The PDK used here is IHP SG13G2 with a modified .lib file: the timing, capacitance and power values were changed, while the .lef, .gds and wire RC files are unchanged. All results below are for the modified .lib, and differ from what the original PDK gives.

==> src/rtl/imm_encoder.sv <==
// imm_encoder: two-stage pipelined RISC-V immediate encoder.
// Places a signed immediate into the I/S/B/J bit positions of an instruction
// template, the exact inverse of the immediate-extend unit. Template bits
// outside the selected format's immediate field pass through unchanged.
//
// Ports:
//   clk       - clock, all state updates on the rising edge
//   reset     - synchronous, active-high reset
//   in_valid  - request present
//   in_ready  - request accepted when in_valid && in_ready
//   immsrc    - immediate format: 00 I, 01 S, 10 B, 11 J
//   imm       - signed immediate (byte offset for B and J)
//   template  - instruction word supplying the non-immediate bits
//   out_valid - encoded result present
//   out_ready - result consumed when out_valid && out_ready
//   instr     - encoded instruction
//   err       - immediate not encodable (qualified by out_valid)
//
// Configuration:
//   IMM_ENCODER_RANGECHK_EN - when defined, out-of-range immediates raise err
//   and their immediate field is forced to zero. When undefined, err is tied
//   low and the immediate is simply truncated to the format's bits.
module imm_encoder (
    input  logic        clk,
    input  logic        reset,
    input  logic        in_valid,
    output logic        in_ready,
    input  logic [1:0]  immsrc,
    input  logic [31:0] imm,
    input  logic [31:0] template,
    output logic        out_valid,
    input  logic        out_ready,
    output logic [31:0] instr,
    output logic        err
);

    typedef enum logic [1:0] {
        FmtI = 2'b00,
        FmtS = 2'b01,
        FmtB = 2'b10,
        FmtJ = 2'b11
    } fmt_e;

    // Stage 1: captured request
    logic        s1_valid_q, s1_valid_d;
    fmt_e        s1_fmt_q;
    logic [31:0] s1_imm_q;
    logic [31:0] s1_tmpl_q;

    // Stage 2: encoded result
    logic        s2_valid_q, s2_valid_d;
    logic [31:0] s2_instr_q;
    logic        s2_err_q;

    logic        accept;
    logic        advance;

    logic [31:0] imm_mask;
    logic [31:0] imm_bits;
    logic [31:0] enc_instr;
    logic        enc_err;

    // S1 moves forward when S2 is free or is being drained this cycle.
    assign advance  = s1_valid_q && (!s2_valid_q || out_ready);
    assign in_ready = !s1_valid_q || advance;
    assign accept   = in_valid && in_ready;

    always_comb begin
        s1_valid_d = s1_valid_q;
        if (accept) begin
            s1_valid_d = 1'b1;
        end else if (advance) begin
            s1_valid_d = 1'b0;
        end

        s2_valid_d = s2_valid_q;
        if (advance) begin
            s2_valid_d = 1'b1;
        end else if (out_ready) begin
            s2_valid_d = 1'b0;
        end
    end

    // Immediate field mask and placed bits per format.
    always_comb begin
        imm_mask = '0;
        imm_bits = '0;
        unique case (s1_fmt_q)
            FmtI: begin
                imm_mask = 32'hFFF0_0000;
                imm_bits = {s1_imm_q[11:0], 20'b0};
            end
            FmtS: begin
                imm_mask = 32'hFE00_0F80;
                imm_bits = {s1_imm_q[11:5], 13'b0, s1_imm_q[4:0], 7'b0};
            end
            FmtB: begin
                imm_mask = 32'hFE00_0F80;
                imm_bits = {s1_imm_q[12], s1_imm_q[10:5], 13'b0,
                            s1_imm_q[4:1], s1_imm_q[11], 7'b0};
            end
            FmtJ: begin
                imm_mask = 32'hFFFF_F000;
                imm_bits = {s1_imm_q[20], s1_imm_q[10:1], s1_imm_q[11],
                            s1_imm_q[19:12], 12'b0};
            end
            default: ;
        endcase
    end

`ifdef IMM_ENCODER_RANGECHK_EN
    logic in_range;

    // Representable iff every bit above the field's sign bit matches it;
    // branch and jump offsets must also be even.
    always_comb begin
        in_range = 1'b1;
        unique case (s1_fmt_q)
            FmtI, FmtS: in_range = &s1_imm_q[31:11] || ~|s1_imm_q[31:11];
            FmtB: in_range = (&s1_imm_q[31:12] || ~|s1_imm_q[31:12]) && !s1_imm_q[0];
            FmtJ: in_range = (&s1_imm_q[31:20] || ~|s1_imm_q[31:20]) && !s1_imm_q[0];
            default: ;
        endcase
    end

    assign enc_err   = !in_range;
    assign enc_instr = (s1_tmpl_q & ~imm_mask) | (in_range ? imm_bits : 32'h0);
    assign err       = s2_err_q;
`else
    // Upper immediate bits only matter to the range check.
    logic unused_imm_hi;
    assign unused_imm_hi = ^s1_imm_q[31:21];

    assign enc_err   = 1'b0;
    assign enc_instr = (s1_tmpl_q & ~imm_mask) | imm_bits;
    assign err       = 1'b0;
`endif

    always_ff @(posedge clk) begin
        if (reset) begin
            s1_valid_q <= 1'b0;
            s1_fmt_q   <= FmtI;
            s1_imm_q   <= '0;
            s1_tmpl_q  <= '0;
            s2_valid_q <= 1'b0;
            s2_instr_q <= '0;
            s2_err_q   <= 1'b0;
        end else begin
            s1_valid_q <= s1_valid_d;
            s2_valid_q <= s2_valid_d;
            if (accept) begin
                s1_fmt_q  <= fmt_e'(immsrc);
                s1_imm_q  <= imm;
                s1_tmpl_q <= template;
            end
            if (advance) begin
                s2_instr_q <= enc_instr;
                s2_err_q   <= enc_err;
            end
        end
    end

    assign out_valid = s2_valid_q;
    assign instr     = s2_instr_q;

endmodule

==> config.mk <==
export PLATFORM = ihp-sg13g2
export DESIGN_NAME = imm_encoder
export DESIGN_NICKNAME = d
export VERILOG_FILES = /design/src/rtl/imm_encoder.sv
export SDC_FILE = /design/constraint.sdc
export NUM_CORES = 1
export LEC_CHECK = 0
export BUFFER_PORTS_ARGS = -buffer_cell sg13g2_buf_2
export CORE_MARGIN = 20
export CORE_UTILIZATION = 40
export DETAILED_ROUTE_END_ITERATION = 6
export LIB_FILES = /design/modified/sg13g2_stdcell_typ_1p20V_25C.lib
export PLACE_DENSITY_LB_ADDON = 0.12
export SLEW_MARGIN = 20
export SYNTH_ARGS = -nofsm -noshare
export SYNTH_HDL_FRONTEND = slang
export SYNTH_SLANG_ARGS = --single-unit
export TNS_END_PERCENT = 10
==> constraint.sdc <==
create_clock -name clk -period 0.8 [get_ports clk]
set_input_delay 0.08 -clock clk [delete_from_list [all_inputs] [get_ports clk]]
set_output_delay 0.08 -clock clk [all_outputs]
set_load 0.02 [all_outputs]
==> ihp-sg13g2_excerpts/config.mk <==
# Excerpt of ihp-sg13g2/config.mk
# A value set with ?= is a default, which the design's own settings replace.
export DONT_USE_CELLS += \
sg13g2_lgcp_1 \
sg13g2_sighold \
sg13g2_slgcp_1 \
sg13g2_dfrbp_2
export MIN_ROUTING_LAYER    ?= Metal2
export MAX_ROUTING_LAYER    ?= Metal5
==> ihp-sg13g2_excerpts/tech.lef <==
# Excerpt of ihp-sg13g2/lef/sg13g2_tech.lef
LAYER Metal2
  TYPE ROUTING ;
  DIRECTION VERTICAL ;
  PITCH 0.48 ;
  WIDTH 0.20 ;
END Metal2
LAYER Metal3
  TYPE ROUTING ;
  DIRECTION HORIZONTAL ;
  PITCH 0.42 ;
  WIDTH 0.20 ;
END Metal3
LAYER Metal4
  TYPE ROUTING ;
  DIRECTION VERTICAL ;
  PITCH 0.48 ;
  WIDTH 0.20 ;
END Metal4
LAYER Metal5
  TYPE ROUTING ;
  DIRECTION HORIZONTAL ;
  PITCH 0.42 ;
  WIDTH 0.20 ;
END Metal5
# Excerpt of ihp-sg13g2/lef/sg13g2_stdcell.lef
SITE CoreSite
  CLASS CORE ;
  SIZE 0.48 BY 3.78 ;
END CoreSite
==> ihp-sg13g2_excerpts/setRC.tcl <==
# Excerpt of ihp-sg13g2/setRC.tcl
# kohm/um and pF/um, for estimates until the routed wires are extracted.
set_layer_rc -layer Metal2 -resistance 2.53519E-03 -capacitance 1.69121E-04
set_layer_rc -layer Metal3 -resistance 1.54329E-03 -capacitance 1.82832E-04
set_layer_rc -layer Metal4 -resistance 6.31424E-04 -capacitance 1.66454E-04
set_layer_rc -layer Metal5 -resistance 6.84051E-04 -capacitance 8.57431E-05
set_wire_rc -signal -resistance 2.07259E-03 -capacitance 1.73072E-04
set_wire_rc -clock -resistance 2.48603E-03 -capacitance 1.44812E-04
==> ihp-sg13g2_excerpts/modified/cells.lib <==
/* modified .lib: these are not the original PDK's values */
/* Excerpt of the modified library that the flow read. It holds, for a selection of cell families,
   the type with the most instances after synthesis (run 1). It also covers part of the worst setup
   path after synthesis (run 1). Some of that path's arcs have their delay table, with only the
   index points near the path's slews and loads. Further tables are examples, with their first few
   index points only. Everything else is left out. */
/* /design/modified/sg13g2_stdcell_typ_1p20V_25C.lib (modified) */
library (sg13g2_stdcell_typ_1p20V_25C) {
  delay_model : table_lookup;
  capacitive_load_unit (1,pf);
  leakage_power_unit : "1pW";
  time_unit : "1ns";
  voltage_unit : "1V";
  nom_voltage : 1.2;
  power_lut_template (POWER_7x7ds1) {
    variable_1 : input_transition_time;
    variable_2 : total_output_net_capacitance;
  }
  lu_table_template (TIMING_DELAY_7x7ds1) {
    variable_1 : input_net_transition;
    variable_2 : total_output_net_capacitance;
  }
  power_lut_template (passive_POWER_7x1ds1) {
    variable_1 : input_transition_time;
  }
  cell (sg13g2_a21oi_1) {
    area : 9.072;
    cell_leakage_power : 132.793;
    pin (Y) {
      direction : "output";
      function : "!((A1*A2)+B1)";
      max_capacitance : 0.3;
    }
    pin (A1) {
      direction : "input";
      capacitance : 0.00241114;
      rise_capacitance : 0.00238874;
      fall_capacitance : 0.00243354;
    }
    pin (A2) {
      direction : "input";
      capacitance : 0.00243959;
      rise_capacitance : 0.00247666;
      fall_capacitance : 0.00240253;
    }
    pin (B1) {
      direction : "input";
      capacitance : 0.00230263;
      rise_capacitance : 0.00235904;
      fall_capacitance : 0.00224623;
    }
  }
  cell (sg13g2_a21oi_2) {
    area : 14.5152;
    pin (Y) {
      direction : "output";
      function : "!((A1*A2)+B1)";
      max_capacitance : 0.6;
      timing () {
        related_pin : "A2";
        timing_sense : negative_unate;
        timing_type : combinational;
        cell_rise (TIMING_DELAY_7x7ds1) {
          index_1 ("0.0186, 0.0966");
          index_2 ("0.001, 0.0468, 0.078");
          values ( \
            "0.0469158, 0.170865, 0.253969", \
            "0.0722647, 0.201348, 0.284568" \
          );
        }
      }
    }
    pin (A1) {
      direction : "input";
      capacitance : 0.00465043;
      rise_capacitance : 0.00460649;
      fall_capacitance : 0.00469437;
    }
    pin (A2) {
      direction : "input";
      capacitance : 0.00486422;
      rise_capacitance : 0.00493709;
      fall_capacitance : 0.00479136;
    }
    pin (B1) {
      direction : "input";
      capacitance : 0.00451209;
      rise_capacitance : 0.00462532;
      fall_capacitance : 0.00439885;
    }
  }
  cell (sg13g2_and2_1) {
    area : 9.072;
    cell_leakage_power : 86.6943;
    pin (X) {
      direction : "output";
      function : "(A*B)";
      max_capacitance : 0.3;
      timing () {
        related_pin : "A";
        timing_sense : positive_unate;
        timing_type : combinational;
        cell_rise (TIMING_DELAY_7x7ds1) {
          index_1 ("0.0186, 0.0966");
          index_2 ("0.001, 0.0234, 0.039");
          values ( \
            "0.0437563, 0.0891541, 0.117998", \
            "0.0650016, 0.111042, 0.139836" \
          );
        }
      }
    }
    pin (A) {
      direction : "input";
      capacitance : 0.00249171;
      rise_capacitance : 0.00249348;
      fall_capacitance : 0.00248993;
    }
    pin (B) {
      direction : "input";
      capacitance : 0.0024854;
      rise_capacitance : 0.00253771;
      fall_capacitance : 0.00243309;
    }
  }
  cell (sg13g2_buf_1) {
    area : 7.2576;
    cell_leakage_power : 72.8092;
    pin (X) {
      direction : "output";
      function : "A";
      max_capacitance : 0.3;
    }
    pin (A) {
      direction : "input";
      capacitance : 0.00169754;
      rise_capacitance : 0.00171955;
      fall_capacitance : 0.00167554;
    }
  }
  cell (sg13g2_buf_8) {
    area : 23.5872;
    pin (X) {
      direction : "output";
      function : "A";
      max_capacitance : 2.4;
      timing () {
        related_pin : "A";
        timing_sense : positive_unate;
        timing_type : combinational;
        cell_rise (TIMING_DELAY_7x7ds1) {
          index_1 ("0.0186, 0.0966");
          index_2 ("0.001, 0.1872");
          values ( \
            "0.0324048, 0.0746524", \
            "0.0543335, 0.0972631" \
          );
        }
      }
    }
    pin (A) {
      direction : "input";
      capacitance : 0.00642433;
      rise_capacitance : 0.00653164;
      fall_capacitance : 0.00631704;
    }
  }
  cell (sg13g2_dfrbpq_1) {
    area : 48.9888;
    cell_leakage_power : 581.988;
    pin (Q) {
      direction : "output";
      function : "IQ";
      max_capacitance : 0.3;
      timing () {
        related_pin : "CLK";
        timing_sense : non_unate;
        timing_type : rising_edge;
        cell_rise (TIMING_DELAY_7x7ds1) {
          index_1 ("0.0186, 0.0966, 0.174");
          index_2 ("0.0234, 0.039");
          values ( \
            "0.115209, 0.137733", \
            "0.135045, 0.15763", \
            "0.14833, 0.170909" \
          );
        }
      }
    }
    pin (CLK) {
      direction : "input";
      capacitance : 0.0025758;
      rise_capacitance : 0.0027615;
      fall_capacitance : 0.00235916;
      internal_power () {
        rise_power (passive_POWER_7x1ds1) {
          index_1 ("0.0186, 0.0966");
          values ( \
            "0.0110468, 0.0106605" \
          );
        }
      }
    }
    pin (D) {
      direction : "input";
      capacitance : 0.00132025;
      rise_capacitance : 0.00131086;
      fall_capacitance : 0.00132964;
    }
    pin (RESET_B) {
      direction : "input";
      capacitance : 0.00473059;
      rise_capacitance : 0.00473983;
      fall_capacitance : 0.00472289;
    }
    ff (IQ,IQN) {
      clear : "RESET_B'";
      clocked_on : "CLK";
      next_state : "D";
    }
  }
  cell (sg13g2_inv_1) {
    area : 5.4432;
    cell_leakage_power : 48.5125;
    pin (Y) {
      direction : "output";
      function : "!(A)";
      max_capacitance : 0.3;
      timing () {
        related_pin : "A";
        timing_sense : negative_unate;
        timing_type : combinational;
        cell_rise (TIMING_DELAY_7x7ds1) {
          index_1 ("0.0186, 0.0966");
          index_2 ("0.001, 0.0234");
          values ( \
            "0.0111049, 0.0458443", \
            "0.02151, 0.0687847" \
          );
        }
      }
    }
    pin (A) {
      direction : "input";
      capacitance : 0.0029248;
      rise_capacitance : 0.00297758;
      fall_capacitance : 0.00287202;
    }
  }
  cell (sg13g2_mux2_1) {
    area : 18.144;
    cell_leakage_power : 201.998;
    pin (X) {
      direction : "output";
      function : "(!S*A0)+(S*A1)";
      max_capacitance : 0.3;
      timing () {
        related_pin : "A0";
        timing_sense : positive_unate;
        timing_type : combinational;
        cell_rise (TIMING_DELAY_7x7ds1) {
          index_1 ("0.0186, 0.0966");
          index_2 ("0.001, 0.0234, 0.039");
          values ( \
            "0.0583219, 0.110455, 0.143224", \
            "0.0845385, 0.136917, 0.169757" \
          );
        }
      }
      internal_power () {
        related_pin : "S";
        rise_power (POWER_7x7ds1) {
          index_1 ("0.0186, 0.0966, 0.174");
          index_2 ("0.001, 0.0234, 0.039");
          values ( \
            "0.0139782, 0.0145643, 0.0146067", \
            "0.0138376, 0.014394, 0.0144839", \
            "0.0137895, 0.0142369, 0.0143317" \
          );
        }
      }
    }
    pin (A0) {
      direction : "input";
      capacitance : 0.00194638;
      rise_capacitance : 0.00197611;
      fall_capacitance : 0.00191666;
    }
    pin (A1) {
      direction : "input";
      capacitance : 0.00201923;
      rise_capacitance : 0.00204883;
      fall_capacitance : 0.00198962;
    }
    pin (S) {
      direction : "input";
      capacitance : 0.00353522;
      rise_capacitance : 0.00356761;
      fall_capacitance : 0.00350282;
    }
  }
  cell (sg13g2_nand2_1) {
    area : 7.2576;
    cell_leakage_power : 70.6837;
    pin (Y) {
      direction : "output";
      function : "!(A*B)";
      max_capacitance : 0.3;
      internal_power () {
        related_pin : "B";
        rise_power (POWER_7x7ds1) {
          index_1 ("0.0186, 0.0966, 0.174");
          index_2 ("0.001, 0.0234");
          values ( \
            "0.00324167, 0.00348686", \
            "0.00298816, 0.00326064", \
            "0.00318149, 0.00315815" \
          );
        }
      }
    }
    pin (A) {
      direction : "input";
      capacitance : 0.00274163;
      rise_capacitance : 0.00278126;
      fall_capacitance : 0.00270201;
    }
    pin (B) {
      direction : "input";
      capacitance : 0.00282921;
      rise_capacitance : 0.00294123;
      fall_capacitance : 0.00271719;
    }
  }
  cell (sg13g2_nand2_2) {
    area : 10.8864;
    pin (Y) {
      direction : "output";
      function : "!(A*B)";
      max_capacitance : 0.6;
      timing () {
        related_pin : "B";
        timing_sense : negative_unate;
        timing_type : combinational;
        cell_rise (TIMING_DELAY_7x7ds1) {
          index_1 ("0.174, 0.3294");
          index_2 ("0.001, 0.0468, 0.078");
          values ( \
            "0.0526315, 0.14452, 0.187145", \
            "0.0667877, 0.191187, 0.244378" \
          );
        }
      }
    }
    pin (A) {
      direction : "input";
      capacitance : 0.00531204;
      rise_capacitance : 0.00540001;
      fall_capacitance : 0.00522408;
    }
    pin (B) {
      direction : "input";
      capacitance : 0.00542747;
      rise_capacitance : 0.00565469;
      fall_capacitance : 0.00520025;
    }
  }
  cell (sg13g2_nor2_1) {
    area : 7.2576;
    cell_leakage_power : 57.2172;
    pin (Y) {
      direction : "output";
      function : "!(A+B)";
      max_capacitance : 0.3;
      timing () {
        related_pin : "A";
        timing_sense : negative_unate;
        timing_type : combinational;
        cell_rise (TIMING_DELAY_7x7ds1) {
          index_1 ("0.0186, 0.0966, 0.174");
          index_2 ("0.001, 0.0234, 0.039");
          values ( \
            "0.0289441, 0.119313, 0.18126", \
            "0.0452713, 0.140788, 0.202943", \
            "0.0541429, 0.159525, 0.222474" \
          );
        }
      }
    }
    pin (A) {
      direction : "input";
      capacitance : 0.00282783;
      rise_capacitance : 0.00280133;
      fall_capacitance : 0.00285434;
    }
    pin (B) {
      direction : "input";
      capacitance : 0.00271473;
      rise_capacitance : 0.00278328;
      fall_capacitance : 0.00264617;
    }
  }
  cell (sg13g2_tiehi) {
    area : 7.2576;
    cell_leakage_power : 32.517;
    pin (L_HI) {
      direction : "output";
      function : "1";
    }
  }
  cell (sg13g2_xnor2_1) {
    area : 14.5152;
    cell_leakage_power : 151.918;
    pin (Y) {
      direction : "output";
      function : "!(A^B)";
      max_capacitance : 0.3;
      timing () {
        related_pin : "A";
        timing_sense : non_unate;
        timing_type : combinational;
        cell_rise (TIMING_DELAY_7x7ds1) {
          index_1 ("0.0186, 0.0966, 0.174");
          index_2 ("0.001, 0.0234");
          values ( \
            "0.0353575, 0.12117", \
            "0.0532596, 0.142079", \
            "0.0643807, 0.160139" \
          );
        }
      }
    }
    pin (A) {
      direction : "input";
      capacitance : 0.00567801;
      rise_capacitance : 0.00571153;
      fall_capacitance : 0.00564449;
    }
    pin (B) {
      direction : "input";
      capacitance : 0.00513919;
      rise_capacitance : 0.00516071;
      fall_capacitance : 0.00511768;
    }
  }
}
(results with the modified .lib)
After elaboration in Yosys (flattened, before gate mapping)
Index checks and enable logic that the tools add are counted. Widths: inputs -> output; s select.

Equality and inequality tests: 3. Bitwise operators: 3. Reduce and logical (&&, ||, !) cells: 10. Multiplexer cells: 6.

Operators with widths (number): $pmux 32 s4 (1); $pmux 32 s3 (1); $and 32x32->32 (1); $not 32->32 (1); $or 32x32->32 (1); $eq 2x2->1 const B (2); $mux 1 (4); $reduce_bool 2->1 (2); $eq 2x1->1 const B (1); $logic_and 1x1->1 (2); $logic_not 1->1 (2); $logic_not 2->1 (1); $logic_or 1x1->1 (2); $reduce_or 2->1 (1).

Register bits: 89. Logic and storage cells: 28.

Longest topological paths before layout
Gate-level depths: netlist (run 1).

Depth in word-level cells: 6. Mapped depth: 6. Gate-level depth less buffers: 4.

Worst setup path after synthesis (run 1)
OpenSTA, ideal clock, no wires.

Path type: register to register. From: register s2_valid_q (netlist: out_valid). To: register s1_imm_q[1]. Arrival time: 0.616 ns. Required time: 0.737 ns. Stages on the path, launching flop included: 7. Path slack: 0.121 ns. Path buffers: 2. Path through: dfrbpq_1 nand3b_1 nand2_2 buf_8 buf_16 nand2_2 a21oi_2.

Word-level cells in the longest chain between the ends: 5.

Ends and longest elaborated chain: from (decl) (line 51) `logic s2_valid_q, s2_valid_d;`; from (signal assigned) (line 150) `s2_valid_q <= s2_valid_d;`; $logic_not 1->1 (line 64) `assign advance = s1_valid_q && (!s2_valid_q || out_ready);`; $logic_or 1x1->1 (line 64); $logic_and 1x1->1 (line 64); $logic_or 1x1->1 (line 65) `assign in_ready = !s1_valid_q || advance;`; net in_ready (line 27) `output logic in_ready,`; $logic_and 1x1->1 (line 66) `assign accept = in_valid && in_ready;`; to (signal assigned) (line 153) `s1_imm_q <= imm;`; to (decl) (line 47) `logic [31:0] s1_imm_q;`.

The timed path passes the listed nets, and every way through them passes these cells. A chain may end at the register's enable or synchronous reset.

Worst setup path after layout (run 1)
From: register s1_valid_q. To: register s1_tmpl_q[24].

Word-level cells in the longest chain between the ends: 3. Elaborated cells between the ends (all ways): 4. Those cells by class: reduce/logical (4).

Ends and longest elaborated chain: from (decl) (line 45) `logic s1_valid_q, s1_valid_d;`; from (signal assigned) (line 149) `s1_valid_q <= s1_valid_d;`; $logic_not 1->1 or $logic_and 1x1->1 (tied branches) (line 65, 64); $logic_or 1x1->1 * (line 65); $logic_and 1x1->1 * (line 66); to (signal assigned) (line 154) `s1_tmpl_q <= template;`; to (decl) (line 48) `logic [31:0] s1_tmpl_q;`.

Mark *: on every way between the ends. The rest lies on a longest branch, timed or not.

Use of the excerpt's cells after synthesis (run 1)
Cells by type: nand2_1 (number 109, area of all instances 791.1 um^2); dfrbpq_1 (number 82, area of all instances 4017.1 um^2); a21oi_1 (number 46, area of all instances 417.3 um^2); nor2_1 (number 32, area of all instances 232.2 um^2); mux2_1 (number 24, area of all instances 435.5 um^2); nand2_2 (number 22, area of all instances 239.5 um^2); a21oi_2 (number 20, area of all instances 290.3 um^2); buf_1 (number 15, area of all instances 108.9 um^2); buf_8 (number 6, area of all instances 141.5 um^2); and2_1 (number 2, area of all instances 18.1 um^2); inv_1 (number 2, area of all instances 10.9 um^2); xnor2_1 (number 1, area of all instances 14.5 um^2); tiehi (number 1, area of all instances 7.3 um^2); types not in the excerpt (9) (number 28, area of all instances 350.2 um^2); all cells (number 390, area of all instances 7074.3 um^2).

Slew, load and delay along the worst setup path after synthesis (run 1)
OpenSTA, ideal clock, no wires.

Path type: register to register. Launch clock arrival: 0.0000 ns.

Arcs: dfrbpq_1 (arc CLK->Q, transitions rise->rise, input slew 0.0000 ns, fanout 3, load capacitance 0.0259 pF, arc delay 0.1142 ns); nand3b_1 (arc C->Y, transitions rise->fall, input slew 0.0589 ns, fanout 4, load capacitance 0.0300 pF, arc delay 0.2166 ns); nand2_2 (arc B->Y, transitions fall->rise, input slew 0.2299 ns, fanout 3, load capacitance 0.0196 pF, arc delay 0.0998 ns); buf_8 (arc A->X, transitions rise->rise, input slew 0.0770 ns, fanout 10, load capacitance 0.0495 pF, arc delay 0.0600 ns); buf_16 (arc A->X, transitions rise->rise, input slew 0.0233 ns, fanout 10, load capacitance 0.0566 pF, arc delay 0.0402 ns); nand2_2 (arc B->Y, transitions rise->fall, input slew 0.0163 ns, fanout 1, load capacitance 0.0048 pF, arc delay 0.0353 ns); a21oi_2 (arc A2->Y, transitions fall->rise, input slew 0.0245 ns, fanout 1, load capacitance 0.0013 pF, arc delay 0.0497 ns).

Arrival time: 0.6157 ns. Required time: 0.7366 ns. Path slack: 0.1209 ns.

(results with the modified .lib)
==> results of run 1 <==
-- final cells by class --
type	instances	area, um^2	area share [%]
clock buffers	31	595	6.62
flip-flops and latches	82	4020	44.7
repair buffers	134	1140	12.7
multi-input cells	275	2620	29.1
tie cells	83	602	6.70
inverters	2	10.9	0.121
-- registers in the layout, indices dropped and copies added (netlist names) --
signal / cells
s1_tmpl_q: 25
s1_imm_q: 21
s1_valid_q: 1
instr: 32
s1_fmt_q: 2
out_valid: 1
-- layout by cell type, fill, tap and decap left out, drive strengths merged --
cell type,n
buf,165
nand2,131
dfrbpq,82
tiehi,82
a21oi,66
nor2,32
mux2,24
nor3,16
and2,2
inv,2
nand3b,1
nand2b,1
xnor2,1
xor2,1
tielo,1
-- worst paths after layout --
check,cells after the start,to,from
setup / recovery,6,s1_tmpl_q[24],s1_valid_q
hold / removal,2,s1_fmt_q[1],reset
setup reg to reg,6,s1_tmpl_q[24],s1_valid_q
hold reg to reg,2,instr[22],instr[22]
-- critical path: cells and delay by family (launching register included) --
family,cells,cell delay (ns)
simple gates,3,0.29
buf+inv,2,0.15
flops,1,0.10
compound gates,1,0.08
-- through the flow --
step	setup WS, ns	hold slack (ns)	area [um^2]	utilization, %
floorplan	0.121	0.144	7660	-
global placement	0.110	0.161	8390	49.3
detailed placement	0.0832	0.160	8390	49.3
CTS	0.0677	0.0198	8990	52.8
global route	0.0125	0.00977	8990	52.8
finish	0.0923	0.0246	8990	52.8
-- power by group --
| part | switching (mW) | internal [mW] |
|---|---|---|
| clock network | 1.02 | 2.48 |
| registers | 0.0728 | 5.82 |
| logic | 0.371 | 0.391 |
| total | 1.46 | 8.69 |
-- routing by layer --
layer / GRT usage, % / wire (um)
Metal5: 0 / 0
Metal4: 0 / 74
Metal3: 10.3 / 6100
Metal2: 16.0 / 7420
-- cells by family (layout without fill, tap and decap cells) --
kind of cell,Yosys count,count (layout),synth area share [%]
buffers and inverters,31,167,5.98
AOI/OAI and AO/OA,66,66,10.0
muxes,24,24,6.16
and+or+nand+nor,183,183,20.5
DFF,82,82,56.8
xor gates and xnor gates,2,2,0.410
other,2,83,0.205
==> report_table.html, run 1 <==
<table>
<tr><th>Metric</th><th>Value</th></tr>
<tr><th colspan="2">Route</th></tr>
<tr><td>Final antenna-violating net count</td><td>0</td></tr>
<tr><td>Number of iterations in the first detailed-routing pass</td><td>4</td></tr>
<tr><td>Via density</td><td>about 4.9</td></tr>
<tr><td>DRT iter0 DRCs</td><td>between 100 and 150</td></tr>
<tr><td>Post-detailed-routing wire length</td><td>13600 um</td></tr>
<tr><td>Routed wire length per instance</td><td>about 22 um</td></tr>
<tr><td>Detailed-route DRC error count</td><td>0</td></tr>
<tr><td>Vias after detailed routing</td><td>about 3000</td></tr>
<tr><th colspan="2">Global route</th></tr>
<tr><td>Total track usage</td><td>under 10%</td></tr>
<tr><td>Vias in the first global route</td><td>3254</td></tr>
<tr><td>Wire length of the first global-routing pass</td><td>around 21000 um</td></tr>
<tr><td>Number of antenna violations at the first check in global routing</td><td>0</td></tr>
<tr><td>Largest net degree at the start of global routing</td><td>17</td></tr>
<tr><td>Grt total ovfl</td><td>0</td></tr>
<tr><th colspan="2">Floorplanning</th></tr>
<tr><td>Core area</td><td>17000 um^2</td></tr>
<tr><td>Starting density of the core</td><td>roughly two fifths</td></tr>
<tr><td>Io pins</td><td>105</td></tr>
<tr><td>Die Footprint</td><td>approximately 30000 um^2</td></tr>
<tr><td>Die Ht</td><td>around 170 um</td></tr>
<tr><td>Well tap count</td><td>0</td></tr>
<tr><td>Placement row count</td><td>34</td></tr>
<tr><td>Die width</td><td>roughly 170 um</td></tr>
<tr><th colspan="2">Yosys</th></tr>
<tr><td>Post-synthesis cell type count</td><td>22</td></tr>
<tr><td>Primary flip-flop cell chosen by synthesis mapping</td><td>dfrbpq_1</td></tr>
<tr><td>Sequential share of the synthesized area</td><td>between 50% and 60%</td></tr>
<tr><td>Commonest cells in the netlist</td><td>nand2_1, dfrbpq_1, a21oi_1</td></tr>
<tr><td>Share of the synthesized area in the top cell type</td><td>56.8%</td></tr>
<tr><td>Netlist Area Pre-Place</td><td>just over 7000 um^2</td></tr>
<tr><td>Synth top area cells</td><td>dfrbpq_1, nand2_1, mux2_1</td></tr>
<tr><td>Leading area contributor after synthesis</td><td>dfrbpq_1</td></tr>
<tr><td>Number of cells produced by synthesis</td><td>390</td></tr>
<tr><td>#FFs+latches synth</td><td>82</td></tr>
<tr><td>Average size of a mapped cell</td><td>roughly 18 um^2</td></tr>
<tr><td>Count of yosys warnings during synthesis</td><td>1</td></tr>
<tr><td>Dominant cell by count in the synthesized netlist</td><td>nand2_1</td></tr>
<tr><th colspan="2">Layout</th></tr>
<tr><td>Post-route non-filler standard cell count</td><td>607</td></tr>
<tr><td>Net count, final</td><td>665</td></tr>
<tr><td>Layout cell share with drive strength beyond 1</td><td>approximately 28%</td></tr>
<tr><td>Antenna diode count</td><td>0</td></tr>
<tr><td>Layout overhead on the synthesized area</td><td>27.1%</td></tr>
<tr><td>Fillers</td><td>between 1000 and 1500</td></tr>
<tr><th colspan="2">Timing</th></tr>
<tr><td>Final Skew</td><td>~0.0017 ns</td></tr>
<tr><td>Final number of max-transition violations</td><td>0</td></tr>
<tr><td>Transition time at the pin with the least slew margin</td><td>about 0.15 ns</td></tr>
<tr><td>RSZ-0062 raised after global routing</td><td>no</td></tr>
<tr><td>Number of failing hold endpoints at the final stage</td><td>0</td></tr>
<tr><td>Count of final setup violators</td><td>0</td></tr>
<tr><td>Period Utilization, post-route</td><td>between 80% and 90%</td></tr>
<tr><td>Min Tclk post-route</td><td>0.708 ns</td></tr>
<tr><td>TNS Setup</td><td>0 ns</td></tr>
<tr><td>Worst rel slew slack</td><td>between 90 and 100%</td></tr>
<tr><td>Max frequency</td><td>1.41 GHz</td></tr>
<tr><td>Number of max-fanout violations in the final report</td><td>1</td></tr>
<tr><th colspan="2">Power and ir drop</th></tr>
<tr><td>Power density over cell area</td><td>roughly 1100 nW/um^2</td></tr>
<tr><td>Leakage power of the design</td><td>338 nW</td></tr>
<tr><td>Peak supply drop</td><td>between 20000 and 25000 uV</td></tr>
<tr><td>Final Total Pwr</td><td>just over 10 mW</td></tr>
<tr><th colspan="2">CTS</th></tr>
<tr><td>CTS tree</td><td>done</td></tr>
<tr><td>Number of buffers created by CTS</td><td>17</td></tr>
<tr><td>Clock net sink count</td><td>a little over 80</td></tr>
<tr><td>CTS H-Tree Depth</td><td>4</td></tr>
<tr><td>Largest buffer count on any clock path</td><td>2</td></tr>
<tr><td>Root Driver</td><td>buf_4</td></tr>
<tr><td>Resize count post-CTS</td><td>0</td></tr>
<tr><td>Hold_buf cts</td><td>0</td></tr>
<tr><td>CTS clock-pin slew for the worst setup and hold paths</td><td>0.02 ns</td></tr>
<tr><td>Worst-skew pair later-pin latency</td><td>roughly 0.17 ns</td></tr>
<tr><td>Number of buffers inserted to repair setup after CTS</td><td>0</td></tr>
<tr><th colspan="2">Setup path</th></tr>
<tr><td>Critical path's largest stage delay</td><td>around 0.14 ns</td></tr>
<tr><td>Top fanout value on the critical path</td><td>7</td></tr>
<tr><td>Data arrival time at the worst-slack endpoint</td><td>0.81 ns</td></tr>
<tr><td>Master of the slowest instance on the critical path</td><td>nand3b_1</td></tr>
<tr><td>Worst-case register-to-register setup slack</td><td>0.09 ns</td></tr>
<tr><td>Data required time at the worst endpoint</td><td>0.90 ns</td></tr>
<tr><td>Type of element launching the critical path</td><td>flip-flop</td></tr>
<tr><td>Critical path, cell by cell</td><td>nand3b_1 -&gt; nand2_2 -&gt; buf_2 -&gt; buf_1 -&gt; nand2_1 -&gt; a21oi_1</td></tr>
<tr><td>Setup Crit Path Kind</td><td>reg -&gt; reg</td></tr>
<tr><td>Type of destination of the critical path</td><td>flip-flop</td></tr>
<tr><th colspan="2">Run status</th></tr>
<tr><td>Run status</td><td>complete, but fails checks</td></tr>
<tr><td>Failing checks</td><td>max-fanout violations</td></tr>
<tr><th colspan="2">Placement</th></tr>
<tr><td>Routability Congestion</td><td>about 0.50</td></tr>
<tr><td>HPWL after DPL</td><td>between 10000 and 15000 um</td></tr>
<tr><td>Port bufs</td><td>between 80 and 90</td></tr>
<tr><td>Number of placed cells counting well taps</td><td>between 500 and 600</td></tr>
<tr><th colspan="2">Flow run</th></tr>
<tr><td>Max_cap viols</td><td>0</td></tr>
<tr><th colspan="2">Hold path</th></tr>
<tr><td>Worst hold-check path type</td><td>in -&gt; reg</td></tr>
</table>
Note: power is estimated with default switching activity, not from simulation.
==> run 2: changes to the inputs <==
==> constraint.sdc (replaced) <==
create_clock -name clk -period 0.8 [get_ports clk]
set_input_delay 0.12 -clock clk [delete_from_list [all_inputs] [get_ports clk]]
set_output_delay 0.12 -clock clk [all_outputs]
set_load 0.02 [all_outputs]
(results with the modified .lib)
==> run 2 against run 1 <==
Compared with the run above: worst hold slack better by 0.049 ns; the flow still finishes with violations (max-fanout violations); sequential share of layout area is 0.20 points higher; critical path depth stayed put; critical path type unchanged; die area stayed put.
==> report_table.html, run 2 (same netlist as run 1, synthesis figures left out) <==
<table>
<tr><th>Metric</th><th>Value</th></tr>
<tr><th colspan="2">Run status</th></tr>
<tr><td>Run status</td><td>complete, but fails checks</td></tr>
<tr><td>Failing checks</td><td>max-fanout violations</td></tr>
<tr><th colspan="2">Global route</th></tr>
<tr><td>Total track usage</td><td>roughly 6.2%</td></tr>
<tr><td>Grt total ovfl</td><td>0</td></tr>
<tr><td>Wire length of the first global-routing pass</td><td>roughly 21000 um</td></tr>
<tr><td>Vias in the first global route</td><td>between 3000 and 4000</td></tr>
<tr><td>Number of antenna violations at the first check in global routing</td><td>0</td></tr>
<tr><td>Largest net degree at the start of global routing</td><td>17</td></tr>
<tr><th colspan="2">Layout</th></tr>
<tr><td>Max FFs per register</td><td>32</td></tr>
<tr><td>Most frequent cells in the layout</td><td>nand2_1, buf_2, dfrbpq_1, tiehi, a21oi_1</td></tr>
<tr><td>Antenna diode count</td><td>0</td></tr>
<tr><td>Most common cell after layout, fill and taps aside</td><td>nand2_1</td></tr>
<tr><td>Layout cell share with drive strength beyond 1</td><td>between 20% and 30%</td></tr>
<tr><td>Net count, final</td><td>about 660</td></tr>
<tr><td>Layout overhead on the synthesized area</td><td>26.5%</td></tr>
<tr><td>Fillers</td><td>1019</td></tr>
<tr><td>Area of all placed cells without fillers</td><td>slightly below 9000 um^2</td></tr>
<tr><th colspan="2">Setup path</th></tr>
<tr><td>Type of destination of the critical path</td><td>flip-flop</td></tr>
<tr><td>Master of the slowest instance on the critical path</td><td>nand3b_1</td></tr>
<tr><td>Reg-to-reg startpoint</td><td>out_valid</td></tr>
<tr><td>Critical path, cell by cell</td><td>nand3b_1 -&gt; nand2_2 -&gt; buf_2 -&gt; buf_1 -&gt; nand2_1 -&gt; a21oi_1</td></tr>
<tr><td>Number of cells traversed by the worst register-to-register path</td><td>6</td></tr>
<tr><td>Type of element launching the critical path</td><td>flip-flop</td></tr>
<tr><td>Worst-case register-to-register setup slack</td><td>approximately 0.12 ns</td></tr>
<tr><td>Critical path's largest stage delay</td><td>about 0.14 ns</td></tr>
<tr><td>Reg-to-Reg End</td><td>s1_tmpl_q[8]</td></tr>
<tr><td>Setup Crit Path Kind</td><td>reg -&gt; reg</td></tr>
<tr><td>Top fanout value on the critical path</td><td>6</td></tr>
<tr><td>Data arrival time at the worst-slack endpoint</td><td>0.77 ns</td></tr>
<tr><td>Data required time at the worst endpoint</td><td>0.89 ns</td></tr>
<tr><td>Setup crit start</td><td>out_valid</td></tr>
<tr><th colspan="2">CTS</th></tr>
<tr><td>Worst-skew pair later-pin latency</td><td>~0.16 ns</td></tr>
<tr><td>CTS tree</td><td>done</td></tr>
<tr><td>Root Driver</td><td>buf_4</td></tr>
<tr><td>Number of buffers inserted to repair setup after CTS</td><td>0</td></tr>
<tr><td>Resize count post-CTS</td><td>0</td></tr>
<tr><td>CTS H-Tree Depth</td><td>4</td></tr>
<tr><td>Hold_buf cts</td><td>0</td></tr>
<tr><td>Number of buffers created by CTS</td><td>17</td></tr>
<tr><td>Clock net sink count</td><td>82</td></tr>
<tr><td>CTS clock-pin slew for the worst setup and hold paths</td><td>~0.020 ns</td></tr>
<tr><td>Largest buffer count on any clock path</td><td>2</td></tr>
<tr><th colspan="2">Placement</th></tr>
<tr><td>HPWL after DPL</td><td>approximately 11000 um</td></tr>
<tr><td>Port bufs</td><td>85</td></tr>
<tr><td>Routability Congestion</td><td>between 0.5 and 0.6</td></tr>
<tr><td>DP Area</td><td>8350 um^2</td></tr>
<tr><th colspan="2">Route</th></tr>
<tr><td>Metal4 Routed Length</td><td>41 um</td></tr>
<tr><td>Vias after detailed routing</td><td>2988</td></tr>
<tr><td>Metal2 layer wirelength in the final routing</td><td>about 7200 um</td></tr>
<tr><td>Max Used Layer</td><td>Metal4</td></tr>
<tr><td>Final antenna-violating net count</td><td>0</td></tr>
<tr><td>Post-detailed-routing wire length</td><td>about 13000 um</td></tr>
<tr><td>Length of routed Metal3 wiring</td><td>between 6000 and 7000 um</td></tr>
<tr><td>DRT iter0 DRCs</td><td>100</td></tr>
<tr><td>Via density</td><td>4.97</td></tr>
<tr><td>Number of iterations in the first detailed-routing pass</td><td>4</td></tr>
<tr><td>Routed wire length per instance</td><td>approximately 22 um</td></tr>
<tr><td>Detailed-route DRC error count</td><td>0</td></tr>
<tr><th colspan="2">Hold path</th></tr>
<tr><td>Worst hold-check path type</td><td>in -&gt; reg</td></tr>
<tr><td>Min-Delay Path Depth</td><td>3</td></tr>
<tr><td>Destination of the worst hold path</td><td>s1_tmpl_q[4]</td></tr>
<tr><td>Hold Crit Start</td><td>template[4]</td></tr>
<tr><th colspan="2">Timing</th></tr>
<tr><td>TNS Setup</td><td>0 ns</td></tr>
<tr><td>Final Skew</td><td>around 0.0017 ns</td></tr>
<tr><td>Period Utilization, post-route</td><td>between 80% and 90%</td></tr>
<tr><td>RSZ-0062 raised after global routing</td><td>no</td></tr>
<tr><td>Worst rel slew slack</td><td>a little over nine tenths</td></tr>
<tr><td>Final number of max-transition violations</td><td>0</td></tr>
<tr><td>Count of final setup violators</td><td>0</td></tr>
<tr><td>Number of failing hold endpoints at the final stage</td><td>0</td></tr>
<tr><td>Transition time at the pin with the least slew margin</td><td>roughly 0.15 ns</td></tr>
<tr><td>Min Tclk post-route</td><td>~0.68 ns</td></tr>
<tr><td>Number of max-fanout violations in the final report</td><td>1</td></tr>
<tr><td>Max frequency</td><td>about 1.5 GHz</td></tr>
<tr><th colspan="2">Power and ir drop</th></tr>
<tr><td>Peak supply drop</td><td>31700 uV</td></tr>
<tr><td>Leakage power of the design</td><td>roughly 340 nW</td></tr>
<tr><td>Power density over cell area</td><td>1140 nW/um^2</td></tr>
<tr><th colspan="2">Floorplanning</th></tr>
<tr><td>Core area</td><td>between 15000 and 20000 um^2</td></tr>
<tr><td>Io pins</td><td>approximately 110</td></tr>
<tr><td>Die Ht</td><td>~170 um</td></tr>
<tr><td>Placement row count</td><td>34</td></tr>
<tr><td>Well tap count</td><td>0</td></tr>
<tr><td>Die Footprint</td><td>approximately 30000 um^2</td></tr>
<tr><td>Die width</td><td>~170 um</td></tr>
<tr><td>Starting density of the core</td><td>between 40% and 50%</td></tr>
<tr><th colspan="2">Flow run</th></tr>
<tr><td>Max_cap viols</td><td>0</td></tr>
</table>
## run 2: changes by cell type in the layout (fill, tap and decap cells not counted), sizes merged
cell	change
buf	-6
## run 2: worst max path at each step
stage / endpoint / slack [ns] / depth (start not counted)
after floorplan: s1_imm_q[1] / 0.12 / 6
final: s1_tmpl_q[8] / 0.12 / 6
after global routing: s1_tmpl_q[0] / 0.05 / 5
after detailed placement: s1_tmpl_q[15] / 0.05 / 7
after CTS: s1_tmpl_q[8] / 0.11 / 6
after global placement: s1_tmpl_q[15] / 0.07 / 7
## run 2: area by class of cell
cell class	count	area, um^2	area share [%]
tie	83	602	6.73
inverter	2	10.9	0.122
clock buffer	31	595	6.65
timing repair buffer	128	1100	12.3
multi-input combinational	275	2620	29.3
sequential	82	4020	44.9
## run 2: metal layers
layer	vias up	global-route usage [%]
Metal3	9	10.5
Metal4	0	0
Metal1	1668	-
Metal2	1311	14.7
Metal5	-	0
## run 2: worst max-delay path: cells and delay by family (launching register included)
family / cells / cell delay (ns)
buf+inv: 2 / 0.15
simple gates: 3 / 0.29
compound gates: 1 / 0.08
flops: 1 / 0.10
## run 2: report_power, final
group | switching [mW] | total (mW) | internal, mW
registers | 0.0705 | 5.89 | 5.81
logic | 0.369 | 0.756 | 0.387
clock network | 1.04 | 3.52 | 2.49
## run 2: per-stage QoR
stage / hold WS [ns] / cells / util [%] / power (mW) / worst slack, ns
4_1_cts: 0.0639 / 601 / 52.6 / 10.3 / 0.110
2_1_floorplan: 0.156 / 471 / - / 6.44 / 0.120
3_3_place_gp: 0.160 / 570 / 49.1 / 6.67 / 0.0653
5_1_grt: 0.0626 / 601 / 52.6 / 10.5 / 0.0507
3_5_place_dp: 0.162 / 570 / 49.1 / 6.68 / 0.0499
6_report: 0.0733 / 601 / 52.6 / 10.2 / 0.124
